`config.mk`:
```
export PLATFORM = asap7
export DESIGN_NAME = ieee754divider
export DESIGN_NICKNAME = d
export VERILOG_FILES = /design/src/rtl/ieee754_pkg.sv /design/src/rtl/ieee754_mantissa_div.sv /design/src/rtl/ieee754divider.sv
export SDC_FILE = /design/constraint.sdc
export NUM_CORES = 1
export LEC_CHECK = 0
export ABC_AREA = 1
export BUFFER_PORTS_ARGS = -buffer_cell BUFx2_ASAP7_75t_R
export CAP_MARGIN = 15
export CORE_AREA = 1 1 20.3 20.5
export CORNER = TC
export CTS_CLUSTER_DIAMETER = 5
export DETAILED_ROUTE_END_ITERATION = 8
export DIE_AREA = 0 0 21.3 21.5
export PLACE_DENSITY = 0.76
export SLEW_MARGIN = 15
export SYNTH_ARGS = -nofsm -noshare
export SYNTH_HDL_FRONTEND = slang
export SYNTH_SLANG_ARGS = --single-unit
```
`constraint.sdc`:
```
# times in ps, capacitances in fF
create_clock -name clk -period 570 [get_ports clk]
set_input_delay 114 -clock clk [delete_from_list [all_inputs] [get_ports clk]]
set_output_delay 114 -clock clk [all_outputs]
set_load 0.5 [all_outputs]
```
`src/rtl/ieee754_pkg.sv`:
```
// ieee754_pkg
//   Definitions shared by the binary32 multiplier and divider: the common
//   start/done FSM state encoding, exponent constants, canonical special
//   encodings, the exception-flag bundle and an operand classifier.
//   Subnormal operands classify as zero (flush-to-zero on input).
package ieee754_pkg;

    typedef enum logic [2:0] {
        ST_IDLE,
        ST_UNPACK,
        ST_DIVIDE,
        ST_NORMALIZE,
        ST_PACK,
        ST_DONE
    } fp_state_t;

    typedef enum logic [1:0] {
        CLS_ZERO,
        CLS_NORMAL,
        CLS_INF,
        CLS_NAN
    } fp_class_t;

    typedef struct packed {
        logic nan;
        logic infinity;
        logic dbz;
        logic overflow;
        logic underflow;
        logic inexact;
    } fp_flags_t;

    // Exponent arithmetic is carried in 10-bit signed form so that both
    // overflow (>= 255) and underflow (<= 0) are visible before packing.
    localparam logic signed [9:0] BIAS    = 10'sd127;
    localparam logic signed [9:0] EXP_MAX = 10'sd255;

    localparam logic [31:0] QNAN = 32'h7FC0_0000;
    localparam logic [31:0] INF  = 32'h7F80_0000;

    function automatic fp_class_t classify(input logic [31:0] v);
        fp_class_t c;
        if (v[30:23] == 8'h00)
            c = CLS_ZERO;
        else if (v[30:23] == 8'hFF)
            c = (v[22:0] == 23'd0) ? CLS_INF : CLS_NAN;
        else
            c = CLS_NORMAL;
        return c;
    endfunction

endpackage

```
`src/rtl/ieee754_mantissa_div.sv`:
```
// ieee754_mantissa_div
//   Radix-2 restoring divider for 24-bit significands, one quotient bit per
//   clock. Produces a 26-bit quotient floor(ma * 2^25 / mb) plus a sticky bit
//   from the final remainder.
//   Ports:
//     clk, rst_n   clock / async active-low reset
//     load         capture ma/mb, clear quotient, counter := 25
//     step         perform one iteration (compare, subtract, shift)
//     ma, mb       dividend / divisor significands (hidden bit set)
//     q            quotient shift register
//     sticky       final remainder is nonzero
//     last         counter is 0: the step taken now is the final one
module ieee754_mantissa_div (
    input  logic        clk,
    input  logic        rst_n,
    input  logic        load,
    input  logic        step,
    input  logic [23:0] ma,
    input  logic [23:0] mb,
    output logic [25:0] q,
    output logic        sticky,
    output logic        last
);

    logic [24:0] rem;
    logic [23:0] divisor;
    logic [4:0]  cnt;
    logic [25:0] diff;
    logic        ge;

    // Compare-then-shift order keeps the quotient in [2^24, 2^26) because
    // ma/mb lies in (0.5, 2); rem stays below 2^24 before each shift.
    always_comb begin
        diff = {1'b0, rem} - {2'b00, divisor};
        ge   = ~diff[25];
    end

    always_ff @(posedge clk or negedge rst_n) begin
        if (!rst_n) begin
            rem     <= '0;
            divisor <= '0;
            q       <= '0;
            cnt     <= '0;
        end else if (load) begin
            rem     <= {1'b0, ma};
            divisor <= mb;
            q       <= '0;
            cnt     <= 5'd25;
        end else if (step) begin
            q   <= {q[24:0], ge};
            rem <= ge ? {diff[23:0], 1'b0} : {rem[23:0], 1'b0};
            cnt <= (cnt == 5'd0) ? 5'd0 : cnt - 5'd1;
        end
    end

    assign sticky = (rem != 25'd0);
    assign last   = (cnt == 5'd0);

endmodule

```
`src/rtl/ieee754divider.sv`:
```
// ieee754divider
//   Iterative IEEE-754 binary32 divider (a / b) with start/done handshake.
//   Build option: define IEEE754_DIV_ROUND_EN for round-to-nearest-even;
//   otherwise the quotient is truncated toward zero (same latency).
//   Ports:
//     clk, rst_n        clock / async active-low reset
//     a_i, b_i          dividend / divisor, sampled when start is accepted
//     start_i           request, accepted only while busy_o = 0
//     busy_o            state is not IDLE
//     done_o            one-cycle pulse, result_o and flags valid
//     result_o          packed quotient, held until the next completion
//     nan_o, infinity_o, dbz_o, overflow_o, underflow_o, inexact_o
//                       exception flags, cleared on an accepted start
module ieee754divider
    import ieee754_pkg::*;
(
    input  logic        clk,
    input  logic        rst_n,
    input  logic [31:0] a_i,
    input  logic [31:0] b_i,
    input  logic        start_i,
    output logic        busy_o,
    output logic        done_o,
    output logic [31:0] result_o,
    output logic        nan_o,
    output logic        infinity_o,
    output logic        dbz_o,
    output logic        overflow_o,
    output logic        underflow_o,
    output logic        inexact_o
);

    fp_state_t state, state_nx;

    logic [31:0]        a_reg, b_reg;
    logic               sign;
    logic signed [9:0]  exp_r;
    logic               special;
    logic [31:0]        spec_res;
    fp_flags_t          spec_flags;
    logic [25:0]        q_norm;
    fp_flags_t          flags;

    // divider interface
    logic        div_load, div_step;
    logic [25:0] div_q;
    logic        div_sticky, div_last;

    // unpack / special-case decode
    fp_class_t   cls_a, cls_b;
    logic        special_c;
    logic [31:0] spec_res_c;
    fp_flags_t   spec_flags_c;
    logic        sign_c;

    // pack path
    logic [23:0]       sig;
    logic              guard, stk, round_up;
    logic [24:0]       sum;
    logic [22:0]       frac_p;
    logic signed [9:0] exp_p;
    logic [31:0]       res_c;
    fp_flags_t         flags_c;

    ieee754_mantissa_div u_mdiv (
        .clk    (clk),
        .rst_n  (rst_n),
        .load   (div_load),
        .step   (div_step),
        .ma     ({1'b1, a_reg[22:0]}),
        .mb     ({1'b1, b_reg[22:0]}),
        .q      (div_q),
        .sticky (div_sticky),
        .last   (div_last)
    );

    always_comb begin
        cls_a        = classify(a_reg);
        cls_b        = classify(b_reg);
        sign_c       = a_reg[31] ^ b_reg[31];
        special_c    = 1'b1;
        spec_res_c   = '0;
        spec_flags_c = '0;
        if (cls_a == CLS_NAN || cls_b == CLS_NAN ||
            (cls_a == CLS_ZERO && cls_b == CLS_ZERO) ||
            (cls_a == CLS_INF && cls_b == CLS_INF)) begin
            spec_res_c          = QNAN;
            spec_flags_c.nan    = 1'b1;
        end else if (cls_b == CLS_ZERO) begin
            spec_res_c            = {sign_c, INF[30:0]};
            spec_flags_c.dbz      = 1'b1;
            spec_flags_c.infinity = 1'b1;
        end else if (cls_a == CLS_INF) begin
            spec_res_c            = {sign_c, INF[30:0]};
            spec_flags_c.infinity = 1'b1;
        end else if (cls_a == CLS_ZERO || cls_b == CLS_INF) begin
            spec_res_c = {sign_c, 31'd0};
        end else begin
            special_c = 1'b0;
        end
    end

    always_comb begin
        sig   = q_norm[25:2];
        guard = q_norm[1];
        stk   = q_norm[0] | div_sticky;
`ifdef IEEE754_DIV_ROUND_EN
        round_up = guard & (stk | sig[0]);
`else
        round_up = 1'b0;
`endif
        sum = {1'b0, sig} + {24'd0, round_up};
        // carry out means sum == 2^24: renormalise by one place
        frac_p = sum[24] ? sum[23:1] : sum[22:0];
        exp_p  = exp_r + (sum[24] ? 10'sd1 : 10'sd0);

        flags_c = '0;
        if (special) begin
            res_c   = spec_res;
            flags_c = spec_flags;
        end else if (exp_p >= EXP_MAX) begin
            res_c            = {sign, INF[30:0]};
            flags_c.overflow = 1'b1;
            flags_c.infinity = 1'b1;
            flags_c.inexact  = 1'b1;
        end else if (exp_p <= 10'sd0) begin
            res_c             = {sign, 31'd0};
            flags_c.underflow = 1'b1;
            flags_c.inexact   = 1'b1;
        end else begin
            res_c           = {sign, exp_p[7:0], frac_p};
            flags_c.inexact = guard | stk;
        end
    end

    always_comb begin
        state_nx = state;
        div_load = 1'b0;
        div_step = 1'b0;
        case (state)
            ST_IDLE:      if (start_i) state_nx = ST_UNPACK;
            ST_UNPACK: begin
                if (special_c) begin
                    state_nx = ST_PACK;
                end else begin
                    state_nx = ST_DIVIDE;
                    div_load = 1'b1;
                end
            end
            ST_DIVIDE: begin
                div_step = 1'b1;
                if (div_last) state_nx = ST_NORMALIZE;
            end
            ST_NORMALIZE: state_nx = ST_PACK;
            ST_PACK:      state_nx = ST_DONE;
            ST_DONE:      state_nx = ST_IDLE;
            default:      state_nx = ST_IDLE;
        endcase
    end

    always_ff @(posedge clk or negedge rst_n) begin
        if (!rst_n) begin
            state      <= ST_IDLE;
            a_reg      <= '0;
            b_reg      <= '0;
            sign       <= 1'b0;
            exp_r      <= '0;
            special    <= 1'b0;
            spec_res   <= '0;
            spec_flags <= '0;
            q_norm     <= '0;
            flags      <= '0;
            result_o   <= '0;
            done_o     <= 1'b0;
        end else begin
            state  <= state_nx;
            done_o <= (state == ST_PACK);
            case (state)
                ST_IDLE: begin
                    if (start_i) begin
                        a_reg <= a_i;
                        b_reg <= b_i;
                        flags <= '0;
                    end
                end
                ST_UNPACK: begin
                    sign       <= sign_c;
                    special    <= special_c;
                    spec_res   <= spec_res_c;
                    spec_flags <= spec_flags_c;
                    exp_r      <= $signed({2'b00, a_reg[30:23]})
                                - $signed({2'b00, b_reg[30:23]}) + BIAS;
                end
                ST_NORMALIZE: begin
                    if (div_q[25]) begin
                        q_norm <= div_q;
                    end else begin
                        q_norm <= {div_q[24:0], 1'b0};
                        exp_r  <= exp_r - 10'sd1;
                    end
                end
                ST_PACK: begin
                    result_o <= res_c;
                    flags    <= flags_c;
                end
                default: ;
            endcase
        end
    end

    assign busy_o      = (state != ST_IDLE);
    assign nan_o       = flags.nan;
    assign infinity_o  = flags.infinity;
    assign dbz_o       = flags.dbz;
    assign overflow_o  = flags.overflow;
    assign underflow_o = flags.underflow;
    assign inexact_o   = flags.inexact;

endmodule

```
* Yosys cells after proc, flatten, opt, wreduce, memory -nomap -nowiden
Cells that the tools add are included.
** Operators by class
- Add/sub/neg operators :: 5
- Order comparisons :: 2
- Eq/ne operators :: 13
- Mux-type cells :: 51
- Bitwise operators :: 4
- Reductions and logical operators :: 23
** Operators by type and width (number)
- two-way mux 32 bit :: 5
- two-way mux 25 bit :: 4
- two-way mux 31 bit :: 2
- two-way mux 26 bit :: 2
- zero test 23 bit :: 2
- subtractor 25 x 24 -> 26 bit :: 1
- nonzero test 25 bit :: 1
- two-way mux 1 bit :: 21
- one-hot mux 10 bit (2 select lines) :: 1
- == test 8 bit (second input constant) :: 2
- zero test 8 bit :: 2
- two-way mux 5 bit :: 3
- one-hot mux 3 bit (5 select lines) :: 1
- two-way mux 3 bit :: 4
- one-hot mux 6 bit (2 select lines) :: 1
- adder 9 x 8 -> 10 bit (second input constant) :: 1
- >= comparator 10 x 9 -> 1 bit (second input constant) :: 1
- <= comparator 10 x 1 -> 1 bit (second input constant) :: 1
- two-way mux 10 bit :: 1
- two-way mux 2 bit :: 5
- subtractor 10 x 2 -> 10 bit (second input constant) :: 1
- subtractor 8 x 8 -> 9 bit :: 1
- == test 2 bit (second input constant) :: 4
- AND reduction 2 bit :: 4
- 16 further kinds :: 27
** Word-level totals
- Register bits :: 258
- Input port bits :: 67
- Output and inout port bits :: 40
- Word-level logic and storage cells :: 121

* Depth between registers and ports, before layout
Gate-level depths: netlist of the first run.
- Word-level depth :: 13
- Gate-level depth with buffers :: 15
- Gate-level depth less buffers :: 13

* By module
A second synthesis of the first run with hierarchy kept.
** Second synthesis, totals
- Cells, all modules :: 1528
- Area, all modules :: 204.747 um^2
** Modules (own cells, without submodules)
- ieee754divider :: instances 1, cells each 874, area an instance 117.938 um^2, sequential area each 56.104 um^2
- ieee754_mantissa_div :: instances 1, cells each 654, area an instance 86.809 um^2, sequential area each 30.326 um^2

* Worst setup path after synthesis of the first run
No wires, ideal clock.
- Path type :: register -> register
- From :: reg u_mdiv.rem[1]
- To :: reg u_mdiv.rem[8]
- Library setup time :: 22.5 ps
- Arrival time :: 339.4 ps
- Data required time :: 547.5 ps
- Slack :: 208.1 ps
- Cell stages (with the launch flop) :: 15
- Buffers on the path :: 2
- Period minus slack after synthesis :: 361.9 ps
- Path through :: DFFASRHQNx1 INVx1 NAND2x1 NAND2x1 OAI21x1 OAI21x1 NAND2x1 NAND2x1 INVx1 OAI21x1 BUFx3 BUFx4f AOI21x1 OAI21x1 NAND2x1
** On the way
- Word-level cells in the longest chain between the ends :: 4
** RTL lines
- from (decl) :: RTL line ieee754_mantissa_div.sv:25 : logic [24:0] rem;
- from (signal assigned) :: RTL line ieee754_mantissa_div.sv:45 : rem <= {1'b0, ma};
- from (signal assigned) :: RTL line ieee754_mantissa_div.sv:51 : rem <= ge ? {diff[23:0], 1'b0} : {rem[23:0], 1'b0};
- subtractor 25 x 24 -> 26 bit :: RTL line ieee754_mantissa_div.sv:34 : diff = {1'b0, rem} - {2'b00, divisor};
- two-way mux 25 bit :: RTL line ieee754_mantissa_div.sv:51
- two-way mux 25 bit :: RTL line ieee754_mantissa_div.sv:49 : end else if (step) begin
- two-way mux 25 bit :: RTL line ieee754_mantissa_div.sv:44 : end else if (load) begin
No other way between the ends. The select of a mux whose other input is x is not followed.
A chain may end at the register's enable or synchronous reset.

* Worst setup path in the final report of the first run
- From :: reg u_mdiv.rem[1]
- To :: reg u_mdiv.rem[16]
Same word-level chain as after synthesis.

==> run summary, run 1 <==
outcome - completed
max-slew violations - 0
crit-path max FO - 15
Post-CTS Repair Setup Buffers - 0
DR WL/cell - 1.96 um
clk slew on worst S/H paths - 14 ps
final setup margin - 126 ps
Pre-Repair DR Iteration Count - 4
Yosys reg bits - 228
Via density - 6.97
Rel. slew slack - 30.7%
hold buffer count at cts - 0
internal power component - 1.83 mW
Placed Area - 225 um^2
Worst Setup End Kind - flop
nature of the critical path startpoint - flop
global placer's final weighted congestion - 0.591
Clk Latency, worst-skew pair - 101 ps
Clk pwr share - 14.1%
largest net degree at the start of global routing - 93
Final Hold Vio Count - 0
Worst Path Required - 644 ps
hpwl dp - 2.94 mm
# IOs - 107
Mapped Cells - 1517
CP arrival - 518 ps
crit path time final - 444 ps
synthesis-to-finish area growth - 13.8%
share of cells above drive strength 1 - 21.1%
clock root buffer master - BUFx4
VDD IR-drop max - 0.00556 V
slowest CP cell - DFFASRHQNx1
Reg-to-Reg Start - u_mdiv.rem[1]$_DFFE_PN0P_
final setup vio count - 0
Fin Clk Skew - 10.0 ps
DR vias - 14006
Nets - 1909
worst r2r dst - u_mdiv.rem[16]$_DFFE_PN0P_
Post-synth ARST share - 100%
Leakage - 154 nW
Tot GR Track Use - 10.5%
Antenna Cells - 0
Slew @ Worst Pin - 222 ps
Avg Inst Size Synth - 0.136 um^2
clk sinks - 228
DRC viols - 0
fmax - 2250 MHz
Site Rows - 71
post-route ant nets - 0
Initial Util - 55.9%
Die X - 21.3 um
worst-case reg-to-reg path depth - 12
first-pass GRT wire length - 6.36 mm
placed cells - 1942
vias in the first global route - 12734
maximum cell stage delay along the critical path - 84 ps
clock buffer count from CTS - 38
CP Cell Sequence - INVx1 -> NAND2x1 -> NAND2x1 -> OAI21x1 -> OAI21x1 -> NAND2x1 -> AOI21x1 -> NOR2x1 -> BUFx3 -> AOI21x1 -> OAI21x1 -> NAND2x1
post-synthesis cell area - 206 um^2
max-cap viol count - 0
WS Path Type - reg -> reg
CTS Buffer Depth - 3
Layout Cells excl Fill - 2009
flop2flop setup slack - 126 ps
Synth Flop Type - DFFASRHQNx1
P_sw - 1.60 mW
area of the die - 458 um^2
Hold Crit Class - in -> async
Routed WL - 3.94 mm
CTS tree - built
RSZ-0062 raised after global routing - no
Remaining Overflow, GRT - 0
cell area after layout - 235 um^2
chip height - 21.5 um
fin crit share - 77.9%
switch share - 46.6%
CORE AREA - 369 um^2
worst slack, placed - 129 ps
Seq/Total Area, Yosys - 41.9%
power per cell area - 14600 nW/um^2
Final TNS setup - 0 ps
cell mode on critical path - NAND2x1
share of power burned in registers - 26.7%
post-cts sizing count - 0
H-tree depth - 2
Yosys cell types - 38
Port Buffers - 106
Iter 0 DRT Violations - 354
combinational power share - 59.2%
Ys Warns - 1
-- power groups by stage --
stage / sequential [mW] / combinational [mW] / clock (mW)
after detailed placement: 0.925 / 2.02 / 0
after global placement: 0.920 / 2.01 / 0
after global routing: 0.931 / 2.13 / 0.509
after CTS: 0.917 / 2.03 / 0.488
after floorplan: 0.882 / 1.85 / 0
final: 0.916 / 2.03 / 0.484
-- worst max path at each step --
stage	startpoint	end	slack [ps]	cells past startpoint
4_1_cts	state[2]$_DFFE_PN0P_	busy_o	122	4
2_1_floorplan	u_mdiv.rem[1]$_DFFE_PN0P_	u_mdiv.rem[8]$_DFFE_PN0P_	208	14
5_1_grt	u_mdiv.rem[1]$_DFFE_PN0P_	u_mdiv.rem[18]$_DFFE_PN0P_	106	12
3_3_place_gp	u_mdiv.rem[16]$_DFFE_PN0P_	u_mdiv.rem[16]$_DFFE_PN0P_	138	10
3_5_place_dp	u_mdiv.rem[16]$_DFFE_PN0P_	u_mdiv.rem[16]$_DFFE_PN0P_	129	10
6_report	u_mdiv.rem[1]$_DFFE_PN0P_	u_mdiv.rem[16]$_DFFE_PN0P_	126	12
-- logic make-up (layout without fill, tap and decap cells) --
group | count (synthesis) | in the layout | share of synthesized area (%)
AOI/OAI and AO/OA | 441 | 441 | 24.0
xor gates and xnor gates | 57 | 57 | 4.44
adders and majority gates | 2 | 2 | 0.163
buffers and inverters | 292 | 415 | 7.30
DFF | 228 | 228 | 41.9
other | 1 | 228 | 0.0212
and+or+nand+nor | 496 | 496 | 22.1
-- synthesized netlist by cell type, types with 4 or more instances --
cell type	instances	area share, %
NOR2x1	143	6.1
OAI22x1	51	3.6
BUFx3	5	0.21
XNOR2x2	34	2.6
AND4x1	31	1.5
OAI21x1	75	4.2
OR4x1	4	0.20
OA211x2	23	1.3
AND2x2	47	2.0
AO22x1	7	0.45
NAND3x1	14	1.1
BUFx2	57	2.0
AO21x1	99	4.2
OA21x2	68	3.4
XOR2x2	23	1.8
NAND2x1	199	8.4
DFFASRHQNx1	228	42
INVx1	225	4.8
OR2x2	4	0.17
AOI21x1	106	6.0
OR3x1	13	0.55
NOR3x1	4	0.31
AND3x1	32	1.4
-- per-layer routing --
metal / GRT usage [%] / wire [um] / up-vias
M1: - / - / 5385
M2: 25.0 / 1480 / 7776
M3: 21.5 / 1960 / 751
M4: 3.20 / 419 / 94
M5: 1.92 / 86 / 0
M6: 0 / 0 / 0
M7: 0 / 0 / -
-- placed cells by master, fill, tap and decap left out, types with 2 or more instances in the layout --
| cell | count |
|---|---|
| OA21x2 | 68 |
| BUFx3 | 11 |
| OA211x2 | 23 |
| INVx3 | 10 |
| OAI21x1 | 75 |
| AO21x1 | 99 |
| BUFx6f | 6 |
| BUFx24 | 2 |
| AND3x1 | 32 |
| AOI22x1 | 3 |
| NOR3x1 | 4 |
| BUFx2 | 111 |
| BUFx4 | 5 |
| DFFASRHQNx1 | 228 |
| INVx5 | 3 |
| TIEHIx1 | 228 |
| NOR2x1 | 143 |
| INVx1 | 224 |
| BUFx8 | 37 |
| OR2x2 | 4 |
| AND2x2 | 47 |
| XOR2x2 | 23 |
| INVx4 | 2 |
| OAI22x1 | 51 |
| AO32x1 | 3 |
| AND4x1 | 31 |
| AO221x1 | 3 |
| AOI21x1 | 106 |
| NAND3x1 | 14 |
| OR4x1 | 4 |
| AO22x1 | 7 |
| OR3x1 | 13 |
| XNOR2x2 | 34 |
| AND5x1 | 3 |
| NAND2x1 | 199 |
-- worst max-delay path, delay by kind of cell (launching register included) --
family	cells	cell delay, ps
DFF	1	84
buffers and inverters	2	87
AOI/OAI and AO/OA	5	102
and+or+nand+nor	5	140
-- area by class of cell --
class | instances | area, um^2
flip-flops and latches | 228 | 86.4
inverters | 226 | 9.93
tie cells | 228 | 9.97
fillers | 2041 | 134
multi-input cells | 996 | 105
clock inverters | 16 | 1.57
repair buffers | 123 | 9.93
well taps | 142 | 4.14
clock buffers | 50 | 8.06
-- stage by stage --
stage	hold WS (ps)	utilization, %	total power, mW
after floorplan	53.9	-	2.73
after global placement	57.0	60.9	2.93
after detailed placement	57.8	60.9	2.95
after CTS	8.05	63.5	3.43
after global routing	1.07	63.7	3.57
final	6.38	63.7	3.43
No activity file was read; power rests on OpenSTA's default activity.
==> inputs of run 2 (changes only) <==
- clock period: 570 -> 420 ps (I/O delays scaled with it)
==> run summary, run 2 (synthesis gave the netlist of run 1 again) <==
worst-case reg-to-reg path depth - 10
Hold EP - a_reg[14]$_DFFE_PN0P_
Nets - 1951
Leakage - 158 nW
CP top delay family - buffers and inverters
post-cts sizing count - 0
worst slack, placed - 44.8 ps
Pre-Repair DR Iteration Count - 3
Routed WL - 4.04 mm
cell mode on critical path - INVx1
flop2flop setup slack - 33 ps
clk sinks - 228
routed wl M4 - 435 um
clock root buffer master - BUFx4
chip height - 21.5 um
largest net degree at the start of global routing - 77
M2 WL - 1.51 mm
max-slew violations - 0
hpwl dp - 3.03 mm
slowest CP cell - DFFASRHQNx1
Final Hold Vio Count - 0
DR vias - 14320
Site Rows - 71
Worst Setup End Kind - output pin
clk slew on worst S/H paths - 15 ps
area of the die - 458 um^2
CORE AREA - 369 um^2
power per cell area - 19800 nW/um^2
crit path time final - 390 ps
WS Path Type - reg -> out
Hold Crit Class - in -> reg
CTS tree - built
Fin Clk Skew - 6.82 ps
outcome - completed
WHS Path Cells - 2
nature of the critical path startpoint - flop
clock buffer count from CTS - 37
H-tree depth - 2
Clk Latency, worst-skew pair - 99 ps
vias in the first global route - 13003
global placer's final weighted congestion - 0.590
Rel. slew slack - 42.6%
Final TNS setup - 0 ps
DR WL/cell - 1.97 um
Worst Path Required - 336 ps
share of cells above drive strength 1 - 22.9%
maximum cell stage delay along the critical path - 78 ps
synthesis-to-finish area growth - 15.9%
Post-CTS Repair Setup Buffers - 0
CP Cell Sequence - INVx1 -> NOR2x1 -> BUFx3 -> INVx1 -> BUFx2
Tot GR Track Use - 10.8%
max layer used - M5
RSZ-0062 raised after global routing - no
crit-path max FO - 18
CP arrival - 306 ps
max-cap viol count - 0
Die X - 21.3 um
DRC viols - 0
Remaining Overflow, GRT - 0
Iter 0 DRT Violations - 282
wire length on M3 - 2.00 mm
Worst Hold Launch - a_i[14]
final setup margin - 30.0 ps
Via density - 6.98
Slew @ Worst Pin - 184 ps
worst r2r dst - u_mdiv.rem[13]$_DFFE_PN0P_
# IOs - 107
final setup vio count - 0
CTS Buffer Depth - 3
Antenna Cells - 0
post-route ant nets - 0
Port Buffers - 106
hold buffer count at cts - 1
fin crit share - 92.9%
Reg-to-Reg Start - b_reg[24]$_DFFE_PN0P_
Initial Util - 55.9%
first-pass GRT wire length - 6.50 mm
most frequent cells in the layout - 228 x DFFASRHQNx1, 228 x TIEHIx1, 224 x INVx1
fmax - 2560 MHz
worst path buffer plus inverter count - 4
VDD IR-drop max - 0.00784 V
-- run 2: metal layers --
| layer | GRT usage, % | vias to the layer above |
|---|---|---|
| M7 | 0 | - |
| M6 | 0 | 0 |
| M5 | 1.88 | 0 |
| M4 | 3.02 | 90 |
| M3 | 22.2 | 790 |
| M2 | 25.7 | 7971 |
| M1 | - | 5469 |
-- run 2: cell type report --
| type | instances | area (um^2) |
|---|---|---|
| well taps | 142 | 4.14 |
| repair buffers | 166 | 13.3 |
| flip-flops and latches | 228 | 86.4 |
| inverters | 226 | 9.93 |
| clock inverters | 14 | 2.04 |
| multi-input cells | 996 | 105 |
| tie cells | 228 | 9.97 |
| clock buffers | 52 | 8.54 |
| fillers | 1968 | 130 |
-- run 2: how the worst max path moves through the flow --
stage	from	to	slack, ps	cells past startpoint
after floorplan	u_mdiv.rem[1]$_DFFE_PN0P_	u_mdiv.rem[8]$_DFFE_PN0P_	58	14
after global placement	b_reg[24]$_DFFE_PN0P_	u_mdiv.rem[15]$_DFFE_PN0P_	55	10
after detailed placement	b_reg[24]$_DFFE_PN0P_	u_mdiv.rem[18]$_DFFE_PN0P_	45	10
after CTS	state[2]$_DFFE_PN0P_	busy_o	26	5
after global routing	state[2]$_DFFE_PN0P_	busy_o	11	5
final	state[2]$_DFFE_PN0P_	busy_o	30	5
-- run 2: power breakdown --
| group | internal, mW | switching, mW |
|---|---|---|
| logic | 1.19 | 1.63 |
| registers | 0.944 | 0.287 |
| clock network | 0.407 | 0.281 |
-- run 2: stage by stage --
stage / area, um^2 / hold slack [ps] / std cells / power, mW / util [%]
2_1_floorplan: 216 / 53.9 / 1744 / 3.70 / -
3_3_place_gp: 226 / 57.0 / 1959 / 4.01 / 61.4
3_5_place_dp: 226 / 57.7 / 1959 / 4.04 / 61.4
4_1_cts: 237 / 3.25 / 2026 / 4.73 / 64.3
5_1_grt: 239 / 0.0655 / 2052 / 4.92 / 64.8
6_report: 239 / 8.47 / 2052 / 4.73 / 64.8
==> inputs of run 3 (changes only) <==
- SYNTH_HIERARCHICAL: not set -> 1
- SYNTH_MINIMUM_KEEP_SIZE: not set -> 0
==> run summary, run 3 <==
post-layout util - 63.3%
Hold WS - 11.1 ps
final setup vio count - 0
crit path time final - 409 ps
CP arrival - 489 ps
Pre-Repair DR Iteration Count - 4
max-cap viol count - 0
Clk Latency, worst-skew pair - 106 ps
power per cell area - 18300 nW/um^2
Worst Setup End Kind - flop
DR WL/cell - 1.95 um
area share of and/or/nand/nor cells after synthesis - 20.3%
Nets - 1932
area of the die - 458 um^2
Post-synth ARST share - 100%
clk sinks - 228
most numerous cell in the Yosys netlist - INVx1
Worst Hold Launch - b_i[4]
top cell type's share of synthesized area - 42.2%
CORE AREA - 369 um^2
main combinational cell family by area after synthesis - compound AO/OA/AOI/OAI gates
hpwl dp - 3.01 mm
Die X - 21.3 um
Avg Inst Size Synth - 0.134 um^2
top area cells in the synthesized netlist - DFFASRHQNx1 42%, NAND2x1 7.0%, AO21x1 6.8%
Yosys cell types - 43
clock buffer count from CTS - 31
crit-path max FO - 51
Antenna Cells - 0
max-slew violations - 75
Worst Setup SP - b_reg[26]$_DFFE_PN0P_
CTS Buffer Depth - 3
chip height - 21.5 um
post-route ant nets - 0
Post-synth top cells - 269 x INVx1, 228 x DFFASRHQNx1, 163 x NAND2x1
DR vias - 14083
Final Hold Vio Count - 0
RSZ-0062 raised after global routing - no
Worst Path Required - 500 ps
nature of the critical path startpoint - flop
Rel. slew slack - -27.1%
XOR/XNOR share of the synthesized area - 5.35%
H-tree depth - 1
Iter 0 DRT Violations - 311
synthesis-to-finish area growth - 13.9%
Slew @ Worst Pin - 407 ps
Hold Crit Class - in -> reg
fmax - 2450 MHz
failing checks - slew limit
Initial Util - 55.6%
first-pass GRT wire length - 6.38 mm
CTS tree - built
post-synthesis compound-gate area fraction - 22.8%
adder-cell area share of the yosys netlist - 0.164%
Fin Clk Skew - 10.2 ps
DRC viols - 0
vias in the first global route - 12820
# IOs - 107
most frequent cells in the layout - 268 x INVx1, 230 x TIEHIx1, 228 x DFFASRHQNx1
clock root buffer master - BUFx4
Routed WL - 3.95 mm
outcome - finished, violations left
Final TNS setup - 0 ps
post-synthesis cell area - 205 um^2
Via density - 6.95
commonest non-fill, non-tap cell in the layout - INVx1
fin crit share - 97.3%
Seq/Total Area, Yosys - 42.2%
WS Path Type - reg -> reg
clk slew on worst S/H paths - 16 ps
Reg-to-Reg Start - b_reg[26]$_DFFE_PN0P_
Synth Flop Type - DFFASRHQNx1
Mapped Cells - 1528
Leakage - 157 nW
Yosys reg bits - 228
share of cells above drive strength 1 - 20.0%
Site Rows - 71
Tot GR Track Use - 10.4%
Ys Warns - 33
Port Buffers - 106
global placer's final weighted congestion - 0.600
Remaining Overflow, GRT - 0
Final Total Pwr - 4.26 mW
cell taking the most area after synthesis - DFFASRHQNx1
VDD IR-drop max - 0.00620 V
largest net degree at the start of global routing - 134
## run 3: changes by cell type in the layout (fill, tap and decap cells not counted), sizes merged, moves of 28 or more
cell | previous run | this run
AO22 | 7 | 39
INV | 237 | 288
NAND2 | 200 | 170
AND3 | 32 | 79
AO21 | 99 | 160
OAI22 | 51 | 4
NOR2 | 143 | 115
AOI21 | 106 | 69
OA21 | 68 | 14
## run 3: critical path: stages (launching register included)
cell	delay (ps)
DFFASRHQNx1	68
INVx1	25
AND4x1	34
AND2x2	22
INVx1	13
NAND2x1	22
AOI21x1	22
NAND2x1	29
NOR2x1	22
NOR2x1	18
BUFx8	42
AO22x1	32
AO21x1	17
## run 3: what timing repair did
item,CTS,global route
setup buffers,0,0
resized for setup,1,4
hold endpoints to repair,20,0
endpoints found under the setup margin,1,16
hold buffers,4,0
## run 3: through the flow
step / instances / cell area [um^2] / worst slack (ps)
CTS: 2027 / 233 / 6.96
floorplan: 1756 / 215 / 1.21
global placement: 1969 / 224 / 20.4
detailed placement: 1969 / 224 / 12.5
finish: 2027 / 233 / 11.2
global route: 2027 / 233 / 1.28
## run 3: per-layer routing
metal	wire [um]	GRT usage [%]	share of wire (%)	vias up
M2	1510	25.7	38	7819
M4	370	1.92	9.4	82
M5	80	1.61	2.0	0
M3	1990	21.6	50	806
M1	-	-	-	5376
M6	0	0	0	0
M7	0	0.0247	0	-
## run 3: final cells by class
type,count,area (um^2)
fill,1934,135
multi-input combinational,946,99.6
sequential,228,86.4
inverter,281,12.6
timing repair buffer,146,11.8
tie,230,10.1
clock buffer,46,7.60
tap,142,4.14
clock inverter,8,0.933
## run 3: cells by family (layout without fill, tap and decap cells)
family                   after synthesis  in the layout
XOR/XNOR                              68             68
other                                  2            230
flip-flops                           228            228
AO/OA/AOI/OAI                        430            430
AND/OR/NAND/NOR                      446            446
buffers and inverters                352            481
adder cells (fa/ha/maj)                2              2
## run 3: path summary, 6_finish.rpt
path	end	slack [ps]	depth (start not counted)
min reg2reg	spec_res[30]$_DFFE_PN0P_	60	1
max reg2reg	u_mdiv/rem[14]$_DFFE_PN0P_	11	12
max	u_mdiv/rem[14]$_DFFE_PN0P_	11	12
min in group asynchronous	u_mdiv/rem[20]$_DFFE_PN0P_	21	3
max in group asynchronous	u_mdiv/rem[13]$_DFFE_PN0P_	268	3
min	b_reg[4]$_DFFE_PN0P_	11	3
## run 3: where the power goes
part	internal (mW)	switching [mW]	leakage [nW]	total (mW)
sequential	0.836	0.199	36.1	1.03
combinational	1.09	1.53	109	2.62
clock	0.355	0.246	11.2	0.600
total	2.28	1.97	157	4.26
